`config.mk`:
```
export PLATFORM = ihp-sg13g2
export DESIGN_NAME = trap_ctrl
export DESIGN_NICKNAME = d
export VERILOG_FILES = /design/src/rtl/trap_ctrl_pkg.sv /design/src/rtl/trap_ctrl.sv
export SDC_FILE = /design/constraint.sdc
export NUM_CORES = 1
export LEC_CHECK = 0
export ABC_CLOCK_PERIOD_IN_PS = 1610
export BUFFER_PORTS_ARGS = -buffer_cell sg13g2_buf_4
export CORE_MARGIN = 20
export CORE_UTILIZATION = 47
export DETAILED_ROUTE_END_ITERATION = 8
export PLACE_DENSITY = 0.82
export SYNTH_ARGS = -nofsm -noshare
export SYNTH_HDL_FRONTEND = slang
export SYNTH_SLANG_ARGS = --single-unit
export TNS_END_PERCENT = 30
```
`constraint.sdc`:
```
create_clock -name clk -period 1.61 [get_ports clk]
set_clock_uncertainty 0.2 [all_clocks]
set_input_delay 0.161 -clock clk [delete_from_list [all_inputs] [get_ports clk]]
set_output_delay 0.161 -clock clk [all_outputs]
set_load 0.01 [all_outputs]
```
`src/rtl/trap_ctrl_pkg.sv`:
```
// Shared core definitions for the trap controller: exception cause codes,
// FSM state encoding and the machine-mode CSR addresses the trap path targets.
package trap_ctrl_pkg;

  localparam logic [4:0] CAUSE_IF_MISALIGN = 5'd0;
  localparam logic [4:0] CAUSE_ILLEGAL     = 5'd2;
  localparam logic [4:0] CAUSE_EBREAK      = 5'd3;
  localparam logic [4:0] CAUSE_LD_MISALIGN = 5'd4;
  localparam logic [4:0] CAUSE_ST_MISALIGN = 5'd6;
  localparam logic [4:0] CAUSE_ECALL_M     = 5'd11;

  localparam logic [11:0] CSR_MSTATUS = 12'h300;
  localparam logic [11:0] CSR_MTVEC   = 12'h305;
  localparam logic [11:0] CSR_MEPC    = 12'h341;
  localparam logic [11:0] CSR_MCAUSE  = 12'h342;
  localparam logic [11:0] CSR_MTVAL   = 12'h343;

  typedef enum logic [1:0] {
    ST_IDLE  = 2'd0,
    ST_ENTER = 2'd1,
    ST_DRAIN = 2'd2,
    ST_RET   = 2'd3
  } trap_state_t;

  typedef struct packed {
    logic        valid;
    logic [4:0]  cause;
    logic [31:0] pc;
    logic [31:0] val;
  } trap_info_t;

endpackage

```
`src/rtl/trap_ctrl.sv`:
```
// Machine-mode trap sequencer: picks the oldest pending exception, pulses the
// CSR file, flushes the pipeline for DRAIN_CYCLES and redirects fetch.
//   state    | meaning
//   ST_IDLE  | sampling exceptions / MRET, flush low
//   ST_ENTER | trap_entry pulse, trap fields valid, flush high
//   ST_DRAIN | flush high, down-counter runs, last cycle redirects to trap_vector
//   ST_RET   | MRET pulse with redirect to mepc_in
module trap_ctrl
  import trap_ctrl_pkg::*;
#(
  parameter int DRAIN_CYCLES = 2
) (
  input  logic        clk,
  input  logic        reset_n,
  input  logic        if_misalign,
  input  logic [31:0] if_pc,
  input  logic        id_illegal,
  input  logic        id_ecall,
  input  logic        id_ebreak,
  input  logic        id_mret,
  input  logic [31:0] id_pc,
  input  logic [31:0] id_instr,
  input  logic        mem_ld_misalign,
  input  logic        mem_st_misalign,
  input  logic [31:0] mem_pc,
  input  logic [31:0] mem_addr,
  input  logic [31:0] trap_vector,
  input  logic [31:0] mepc_in,
  output logic        trap_entry,
  output logic [31:0] trap_pc,
  output logic [4:0]  trap_cause,
  output logic [31:0] trap_val,
  output logic        mret,
  output logic        flush,
  output logic        redirect_valid,
  output logic [31:0] redirect_pc
);

  // Counter holds the number of DRAIN cycles still to follow the current one.
  localparam logic [3:0] DRAIN_LOAD = 4'(DRAIN_CYCLES - 1);

  trap_state_t state;
  logic [3:0]  drain_cnt;
  trap_info_t  exc;

  always_comb begin
    exc = '0;
    if (mem_ld_misalign) begin
      exc = '{valid: 1'b1, cause: CAUSE_LD_MISALIGN, pc: mem_pc, val: mem_addr};
    end else if (mem_st_misalign) begin
      exc = '{valid: 1'b1, cause: CAUSE_ST_MISALIGN, pc: mem_pc, val: mem_addr};
    end else if (id_illegal) begin
      exc = '{valid: 1'b1, cause: CAUSE_ILLEGAL, pc: id_pc, val: id_instr};
    end else if (id_ebreak) begin
      exc = '{valid: 1'b1, cause: CAUSE_EBREAK, pc: id_pc, val: 32'd0};
    end else if (id_ecall) begin
      exc = '{valid: 1'b1, cause: CAUSE_ECALL_M, pc: id_pc, val: 32'd0};
    end else if (if_misalign) begin
      exc = '{valid: 1'b1, cause: CAUSE_IF_MISALIGN, pc: if_pc, val: if_pc};
    end
  end

  always_ff @(posedge clk or negedge reset_n) begin
    if (!reset_n) begin
      state          <= ST_IDLE;
      drain_cnt      <= 4'd0;
      trap_entry     <= 1'b0;
      trap_pc        <= 32'd0;
      trap_cause     <= 5'd0;
      trap_val       <= 32'd0;
      mret           <= 1'b0;
      flush          <= 1'b0;
      redirect_valid <= 1'b0;
      redirect_pc    <= 32'd0;
    end else begin
      trap_entry     <= 1'b0;
      mret           <= 1'b0;
      redirect_valid <= 1'b0;
      case (state)
        ST_IDLE: begin
          if (exc.valid) begin
            state      <= ST_ENTER;
            trap_entry <= 1'b1;
            flush      <= 1'b1;
            trap_pc    <= exc.pc;
            trap_cause <= exc.cause;
            trap_val   <= exc.val;
          end else if (id_mret) begin
            state          <= ST_RET;
            mret           <= 1'b1;
            flush          <= 1'b1;
            redirect_valid <= 1'b1;
            redirect_pc    <= mepc_in;
          end
        end
        ST_ENTER: begin
          state     <= ST_DRAIN;
          drain_cnt <= DRAIN_LOAD;
          if (DRAIN_LOAD == 4'd0) begin
            redirect_valid <= 1'b1;
            redirect_pc    <= trap_vector;
          end
        end
        ST_DRAIN: begin
          if (drain_cnt == 4'd0) begin
            state <= ST_IDLE;
            flush <= 1'b0;
          end else begin
            drain_cnt <= drain_cnt - 4'd1;
            if (drain_cnt == 4'd1) begin
              redirect_valid <= 1'b1;
              redirect_pc    <= trap_vector;
            end
          end
        end
        ST_RET: begin
          state <= ST_IDLE;
          flush <= 1'b0;
        end
        default: begin
          state <= ST_IDLE;
          flush <= 1'b0;
        end
      endcase
    end
  end

endmodule

```
==> results of run 1 <==
-- synthesized netlist by cell type, types with 2 or more instances --
master,instances
a22oi_1,3
o21ai_1,135
buf_4,9
buf_2,12
nor3_1,4
nor4_1,2
a21oi_1,4
nor2_2,2
nand2b_1,6
or2_1,3
a21o_1,3
buf_8,10
mux2_1,65
dfrbpq_1,110
nand2_1,68
and2_1,2
a221oi_1,64
buf_16,3
inv_1,6
nor2b_1,3
buf_1,24
nor2_1,5
nand4_1,2
-- power groups by stage --
stage | Combinational [mW] | Clock (mW) | Sequential, mW
6_report | 5.91 | 2.36 | 6.24
5_1_grt | 6.16 | 2.43 | 6.29
4_1_cts | 5.16 | 2.27 | 6.04
3_5_place_dp | 4.84 | 0 | 6.06
3_3_place_gp | 4.69 | 0 | 6.04
2_1_floorplan | 2.34 | 0 | 6.16
-- repair_timing --
action / in CTS / in global routing
endpoints found under the hold margin: 106 / 30
setup endpoints to repair: 0 / 28
resized for setup: 0 / 11
hold buffers: 191 / 29
setup buffers: 0 / 0
-- state kept, by name, indices dropped and copies added (netlist names), 2 cells and up --
| name | flops |
|---|---|
| drain_cnt | 4 |
| redirect_pc | 32 |
| state | 2 |
| trap_cause | 4 |
| trap_pc | 32 |
| trap_val | 32 |
-- cell families after synthesis --
logic type	after synthesis
compound gates	210
flops	110
simple gates	99
mux	65
other cells	1
buf+inv	65
-- stage by stage --
step	utilization (%)	setup TNS, ns	power (mW)	instance area (µm²)
global route	92.9	-1.87	14.9	19900
global placement	72.4	0	10.7	15500
finish	92.9	-0.555	14.5	19900
detailed placement	72.4	0	10.9	15500
CTS	90.6	0	13.5	19400
floorplan	-	0	8.51	10500
-- critical path: cells and delay by family --
kind / cells / cell delay (ns)
AND/OR/NAND/NOR: 1 / 0.15
AO/OA/AOI/OAI: 3 / 0.41
buffers and inverters: 5 / 0.90
-- area by class of cell --
| cell class | instances | area (µm²) |
|---|---|---|
| sequential | 110 | 5390 |
| fill | 403 | 1520 |
| tie | 1 | 7.26 |
| clock inverter | 2 | 10.9 |
| timing repair buffer | 660 | 9410 |
| clock buffer | 17 | 749 |
| multi-input combinational | 374 | 4240 |
| inverter | 7 | 43.5 |
-- path summary, 6_finish.rpt --
| path | endpoint | cells after the start | slack [ns] |
|---|---|---|---|
| max | trap_val[12] | 9 | -0.05 |
| min | trap_val[6] | 3 | -0.01 |
| max reg2reg | trap_val[12] | 7 | -0.02 |
| min reg2reg | trap_pc[21] | 2 | 0.09 |
| max in group asynchronous | redirect_pc[29] | 4 | 0.38 |
| min in group asynchronous | trap_val[5] | 2 | 0.29 |
-- layer usage --
metal / wire length [µm] / global-route usage [%] / vias up
Metal1: - / - / 3379
Metal2: 23300 / 42.4 / 4085
Metal3: 22500 / 26.0 / 930
Metal4: 7920 / 3.12 / 32
Metal5: 206 / 0.0777 / -
==> metrics.cfg, run 1 <==
[synth]
avgSynthCellArea_um2=19.0
yosys.area_share.simple_pct=7.52
synth_xor_xnor_area_share_pct=0
synth-compound-area-share_pct=21.7
post_synth_main_area_contributors=dfrbpq_1 51%, o21ai_1 12%, mux2_1 11%, a221oi_1 8.9%, nand2_1 4.7%
yosys.cell_types.count=28
syn-cell-area_um2=10500
yosys_most_used_dff=dfrbpq_1
yosys.area.top_type_share_pct=51.5
ffs_latches_synth=110
total_nets_after_synthesis=783
synth.area.mux_share_pct=11.3
synth_top_cell_by_area=dfrbpq_1
synth_comb_area_leader=compound AO/OA/AOI/OAI gates
post_synth_inst_count=550
synth_seq_area_share_pct=51.5
yosysWarningCount=1

[critical_path]
crit_path_end_kind=flop
cp-startpoint=mem_ld_misalign
timing.critical_path.cells=dlygate4sd3_1 > buf_4 > nor3_1 > a21o_1 > inv_4 > buf_1 > buf_2 > o21ai_1 > o21ai_1
worst-endpoint-required_ns=1.56
cp_max_fo=8
crit_type=in2reg
cp.arrival_ns=1.62
timing.critical_path.slowest_cell_delay_ns=0.36
slowest_stage=dlygate4sd3_1
crit_path_frequent_cell=o21ai_1
critical_path.reg2reg.startpoint=state[0]
critical_path_startpoint_category=input pin

[drt]
dr.pass1.iters=5
wl_per_cell_um=46.0
drc=0
vias_per_cell=7.20
drt.antenna.violating_nets=0
num_vias=8426
route.final.wire_length_um=53900
first_iter_violations=1195

[run_status]
outcome=finished, violations left
failed_checks=negative hold slack, max-fanout violations, negative setup slack

[clock_network]
cts_tree=built
clk_transition_reported_paths_ns=0.03
clock_tree.root_cell=buf_8
clkLatencyLatePin_ns=0.30
cts_buffers=17
cts_h_tree_depth=4
cts_sinks=110
cts-root-to-sink-buffers=2

[floorplanning]
floorplan.initialDensity_pct=49.0
core_area_um2=21400
die_w_um=189
rows=38
design.portCount=338
design.die.area_um2=35800
floorplan.tapcells=0
die_height_um=189

[sta]
final_hold_viol_count=1
finalSetupViolCount=25
worst_pin_slew_ns=0.303
worst_relative_slew_slack_pct=87.9
pins_over_their_fanout_limit=1
rsz_0062_raised_after_global_routing=true
worst_slack_ns=-0.0507
final.hold.worst_slack_ns=-0.00974
timing.final.max_slew_violations=0
min_period_over_period_pct=103
finalWorstPathRequiredPeriod_ns=1.66
achievable-frequency_ghz=0.602

[min_path]
hold_path_startpoint=id_instr[6]
worstHoldPathType=in2reg

[final_layout]
nets=1404
n_antenna_cell=0
layout.cells.most_common_list=341 x buf_4, 220 x dlygate4sd3_1, 135 x o21ai_1
area_growth_pct=89.7
post_route_cells_drive_above_1_share_pct=33.9
layout.cells.most_common=buf_4
instances_no_fill=1171

[global_routing]
grt_first_pass_wirelength_um=67800
grt_start_max_net_pins=17
via_count_of_the_first_global_routing_pass=7812
globalRouteOverflowTotal=0
initial_antenna_violation_count=0
gr-usage-all-layers_pct=17.3

[power]
flop_pwr_share_pct=43.0
vdd.ir_drop.worst_mv=13.8
net-switching-power_mw=4.54
power_frac_clock_pct=16.3
static_leakage_nw=392
power.density_cell_area_nw_per_um2=731
sw_frac_of_total_pct=31.3
cell_internal_pwr_mw=9.97
power.share.combinational_pct=40.7

[place]
place_ws_ns=0.115
numPortBuffers=336
place.gp.congestion=0.655
place.detailed.instances=932
detailed_place_hpwl_um=28700

[flow_run]
max-cap-violations=0

Note: power is estimated with default switching activity, not from simulation.
==> run 2, diff against run 1 <==
--- a/config.mk
+++ b/config.mk
@@ -6,11 +6,11 @@
 export NUM_CORES = 1
 export LEC_CHECK = 0
 export ABC_CLOCK_PERIOD_IN_PS = 1610
-export BUFFER_PORTS_ARGS = -buffer_cell sg13g2_buf_4
+export BUFFER_PORTS_ARGS = -buffer_cell sg13g2_buf_2
 export CORE_MARGIN = 20
 export CORE_UTILIZATION = 47
 export DETAILED_ROUTE_END_ITERATION = 8
-export PLACE_DENSITY = 0.82
+export PLACE_DENSITY = 0.94
 export SYNTH_ARGS = -nofsm -noshare
 export SYNTH_HDL_FRONTEND = slang
 export SYNTH_SLANG_ARGS = --single-unit
==> run 2 against run 1 <==
Against the previous run:
- the run ends with max-fanout violations, negative setup slack unresolved
- critical path depth shrank 3
- sequential share of layout area grew 2.6 points
- count of clock-buffer cells in the layout unchanged
- sequential power shrank 2%
- largest cell class unchanged
==> metrics.cfg, run 2 (synthesized netlist as in run 1, its figures left out) <==
[clock_network]
clock_tree.root_cell=buf_8
cts_buffers=17
clkLatencyLatePin_ns=0.30
clk_transition_reported_paths_ns=0.03
cts_sinks=110
cts_tree=built
cts-root-to-sink-buffers=2
cts_h_tree_depth=4

[sta]
pins_over_their_fanout_limit=1
worst_relative_slew_slack_pct=89.2
timing.final.max_slew_violations=0
finalSetupViolCount=1
worst_slack_ns=-0.00255
min_period_over_period_pct=100
worst_pin_slew_ns=0.270
finalWorstPathRequiredPeriod_ns=1.61
achievable-frequency_ghz=0.620
final_hold_viol_count=0
final.hold.worst_slack_ns=0.0110

[global_routing]
grt_start_max_net_pins=17
gr_metal3_demand_resource_pct=22.9
metal4_usage_in_global_routing_pct=4.80
initial_antenna_violation_count=0
grt.metal2_usage_pct=43.2
global_route.peak_usage_layer=Metal2
via_count_of_the_first_global_routing_pass=7554
grt_first_pass_wirelength_um=66000
gr-usage-all-layers_pct=17.0
globalRouteOverflowTotal=0

[place]
detailed_place_hpwl_um=27700
place.gp.congestion=0.645
numPortBuffers=336
placed_cell_area_um2=13600

[final_layout]
layout.cells.most_common=buf_2
design_area_um2=18100
nets=1411
post_route_cells_drive_above_1_share_pct=33.9
ff_latch_area_um2=5390
fillers=572
reg_top3=redirect_pc: 32 flops, trap_pc: 32 flops, trap_val: 32 flops
multiInputGateArea_um2=4240
n_antenna_cell=0
area_growth_pct=73.0
layout.cells.most_common_list=365 x buf_2, 224 x dlygate4sd3_1, 135 x o21ai_1

[run_status]
outcome=finished, violations left
failed_checks=max-fanout violations, negative setup slack

[critical_path]
critical_path.top_delay_family=buffers and inverters
slowest_stage=dlygate4sd3_1
cp_max_fo=7
worst-endpoint-required_ns=1.58
cp.buffers_inverters=3
timing.critical_path.slowest_cell_delay_ns=0.45
cp.arrival_ns=1.58
crit_path_end_kind=flop
crit_path_frequent_cell=buf_1
critical_path_startpoint_category=flop
timing.critical_path.cells=buf_1 > nor2_2 > buf_1 > nand4_1 > dlygate4sd3_1 > o21ai_1
crit_type=reg2reg

[drt]
drt.antenna.violating_nets=0
num_vias=8598
wl_per_cell_um=43.4
first_iter_violations=1066
vias_per_cell=7.30
drc=0
route.final.wire_length_um=51100
dr.pass1.iters=5

[floorplanning]
die_w_um=189
design.die.area_um2=35800
die_height_um=189
floorplan.tapcells=0
design.portCount=338
core_area_um2=21400
floorplan.initialDensity_pct=49.0
rows=38

[power]
cell_internal_pwr_mw=9.36
net-switching-power_mw=4.18
power.density_cell_area_nw_per_um2=748
sw_frac_of_total_pct=30.9
static_leakage_nw=442
flop_pwr_share_pct=45.4
vdd.ir_drop.worst_mv=9.11
power.share.combinational_pct=37.5
power_frac_clock_pct=17.1

[min_path]
worstHoldPathType=in2reg

[flow_run]
max-cap-violations=0

run 2: cell count changes in the layout (fill, tap and decap cells not counted), sizes merged:
cell | before | now
dlygate4sd3 | 220 | 224
buf | 457 | 460
run 2: what timing repair did:
| action | CTS | global route |
|---|---|---|
| setup buffers | 0 | 1 |
| hold buffers | 191 | 33 |
| resized for setup | 0 | 18 |
| hold endpoints to repair | 102 | 47 |
| setup endpoints to repair | 0 | 47 |
run 2: worst paths after layout:
| check | start | to | slack (ns) | cells past startpoint |
|---|---|---|---|---|
| max | state[1] | trap_cause[3] | -0.003 | 6 |
| min | if_pc[21] | trap_val[21] | 0.01 | 3 |
| max reg2reg | state[1] | trap_cause[3] | -0.003 | 6 |
| min reg2reg | trap_val[6] | trap_val[6] | 0.09 | 2 |
| max in group asynchronous | reset_n | trap_val[24] | 0.71 | 3 |
| min in group asynchronous | reset_n | trap_cause[0] | 0.08 | 2 |
run 2: tightest hold or removal path: stages:
cell      delay [ns]
buf_2           0.06
a221oi_1        0.08
o21ai_1         0.13
run 2: power by group through the flow:
| stage | Sequential, mW | Combinational (mW) | Clock [mW] |
|---|---|---|---|
| final | 6.14 | 5.07 | 2.32 |
| after global routing | 6.20 | 5.31 | 2.41 |
| after CTS | 6.01 | 4.50 | 2.30 |
| after detailed placement | 6.02 | 4.17 | 0 |
| after global placement | 5.99 | 4.01 | 0 |
| after floorplan | 6.16 | 2.34 | 0 |
run 2: metal layers:
| metal | wire length (µm) | vias to the layer above | share of wire, % |
|---|---|---|---|
| Metal4 | 8140 | 59 | 16 |
| Metal3 | 19800 | 1027 | 39 |
| Metal5 | 223 | - | 0.44 |
| Metal2 | 22900 | 4123 | 45 |
| Metal1 | - | 3389 | - |
run 2: through the flow:
stage / setup slack (ns) / util (%) / power, mW / cells / setup TNS, ns
final: -0.00255 / 84.7 / 13.5 / 1178 / -0.00255
after global routing: -0.0463 / 84.7 / 13.9 / 1178 / -0.0597
after CTS: 0.0506 / 81.9 / 12.8 / 1144 / 0
after detailed placement: 0.0116 / 63.8 / 10.2 / 934 / 0
after global placement: 0.0561 / 63.8 / 10.0 / 934 / 0
after floorplan: 0.342 / - / 8.51 / 550 / 0
run 2: cell type report:
type	instances	share of cell area (%)
clock buffer	17	4.14
timing repair buffer	667	42.3
inverter	7	0.241
clock inverter	2	0.0601
sequential	110	29.8
multi-input combinational	374	23.4
tie	1	0.0401
==> run 3, diff against run 2 <==
--- a/config.mk
+++ b/config.mk
@@ -5,12 +5,12 @@
 export SDC_FILE = /design/constraint.sdc
 export NUM_CORES = 1
 export LEC_CHECK = 0
-export ABC_CLOCK_PERIOD_IN_PS = 1610
 export BUFFER_PORTS_ARGS = -buffer_cell sg13g2_buf_2
 export CORE_MARGIN = 20
 export CORE_UTILIZATION = 47
 export DETAILED_ROUTE_END_ITERATION = 8
 export PLACE_DENSITY = 0.94
+export SKIP_LAST_GASP = 1
 export SYNTH_ARGS = -nofsm -noshare
 export SYNTH_HDL_FRONTEND = slang
 export SYNTH_SLANG_ARGS = --single-unit
==> run 3 against run 2 <==
Against the previous run:
- the run ends with negative hold slack, max-fanout violations, negative setup slack unresolved
- sequential share of layout area about the same
- hold slack worse by 0.040 ns
- maximum frequency down 0.35%
==> metrics.cfg, run 3 (synthesized netlist as in run 1, its figures left out) <==
[run_status]
outcome=finished, violations left
failed_checks=negative hold slack, max-fanout violations, negative setup slack

[drt]
vias_per_cell=7.23
wl_per_cell_um=43.5
drt.antenna.violating_nets=0
drc=0
route.final.wire_length_um=51300
dr.pass1.iters=5
first_iter_violations=1032
num_vias=8518

[sta]
pins_over_their_fanout_limit=1
achievable-frequency_ghz=0.618
worst_relative_slew_slack_pct=88.5
fin_setup_tns_ns=-0.0111
timing.final.max_slew_violations=0
min_period_over_period_pct=101
finalSetupViolCount=2
finalWorstPathRequiredPeriod_ns=1.62
rsz_0062_raised_after_global_routing=true
final.hold.worst_slack_ns=-0.0292
worst_pin_slew_ns=0.288
worst_slack_ns=-0.00829
final_hold_viol_count=2

[floorplanning]
design.portCount=338
die_height_um=189
floorplan.initialDensity_pct=49.0
floorplan.tapcells=0
rows=38
die_w_um=189
core_area_um2=21400
design.die.area_um2=35800

[critical_path]
cp.arrival_ns=1.57
crit_type=in2reg
critical_path_startpoint_category=input pin
crit_path_end_kind=flop
cp_max_fo=8
worst-r2r-setup-slack_ns=0
worst-endpoint-required_ns=1.57

[place]
placed_cell_area_um2=13600
numPortBuffers=336
place.gp.congestion=0.645
place.detailed.instances=934
place_ws_ns=0.0116
detailed_place_hpwl_um=27700

[final_layout]
post_route_cells_drive_above_1_share_pct=33.4
layout.cells.most_common_list=359 x buf_2, 224 x dlygate4sd3_1, 135 x o21ai_1
fillers=578
layout.cells.most_common=buf_2
design_area_um2=18100
finish.utilization_pct=84.7
nets=1411
area_growth_pct=72.9
instances_no_fill=1178
n_antenna_cell=0
reg_top3=redirect_pc: 32 flops, trap_pc: 32 flops, trap_val: 32 flops

[global_routing]
via_count_of_the_first_global_routing_pass=7554
grt_start_max_net_pins=17
globalRouteOverflowTotal=0
grt_first_pass_wirelength_um=66000
initial_antenna_violation_count=0
gr-usage-all-layers_pct=17.0

[clock_network]
clk_transition_reported_paths_ns=0.03
cts_sinks=110
cts_h_tree_depth=4
clkLatencyLatePin_ns=0.29
cts_tree=built
clock_tree.root_cell=buf_8
cts_buffers=17
cts-root-to-sink-buffers=2

[power]
static_leakage_nw=441
power.density_cell_area_nw_per_um2=750
vdd.ir_drop.worst_mv=12.2
totalPowerFinal_mw=13.6

[min_path]
worstHoldPathType=in2reg

[flow_run]
max-cap-violations=0

[run 3: critical path: stages]
cell           delay (ns)
dlygate4sd3_1        0.39
buf_2                0.11
or3_1                0.16
buf_1                0.21
buf_1                0.17
a221oi_1             0.25
o21ai_1              0.13
[run 3: repair_timing]
action | in CTS | in global routing
endpoints found under the hold margin | 102 | 47
setup buffers | 0 | 1
gates resized for setup | 0 | 12
endpoints found under the setup margin | 0 | 47
hold buffers | 191 | 33
[run 3: layout make-up]
| class | instances | area [µm²] | share of cell area (%) |
|---|---|---|---|
| tie cells | 1 | 7.26 | 0.0401 |
| clock buffers | 17 | 749 | 4.14 |
| multi-input cells | 374 | 4240 | 23.5 |
| inverters | 7 | 43.5 | 0.241 |
| clock inverters | 2 | 10.9 | 0.0602 |
| flip-flops and latches | 110 | 5390 | 29.8 |
| repair buffers | 667 | 7650 | 42.3 |
[run 3: path summary, 6_finish.rpt]
check,from,depth (start not counted),to
hold reg to reg,trap_val[16],2,trap_val[16]
max in group asynchronous,reset_n,3,trap_val[24]
hold / removal,if_pc[22],3,trap_pc[22]
setup reg to reg,state[0],5,redirect_pc[2]
setup / recovery,id_ecall,7,trap_pc[8]
min in group asynchronous,reset_n,2,trap_cause[0]
[run 3: per-layer routing]
layer / up-vias / share of wire (%) / routed length [µm] / GRT usage, %
Metal1: 3389 / - / - / -
Metal2: 4066 / 45 / 23100 / 43.2
Metal3: 1015 / 38 / 19600 / 22.9
Metal4: 48 / 16 / 8330 / 4.80
Metal5: - / 0.55 / 280 / 0
[run 3: where the power goes]
group	switching, mW	internal [mW]	total [mW]
Combinational	2.78	2.32	5.11
Clock	0.841	1.49	2.33
Sequential	0.598	5.54	6.14
Total	4.22	9.35	13.6
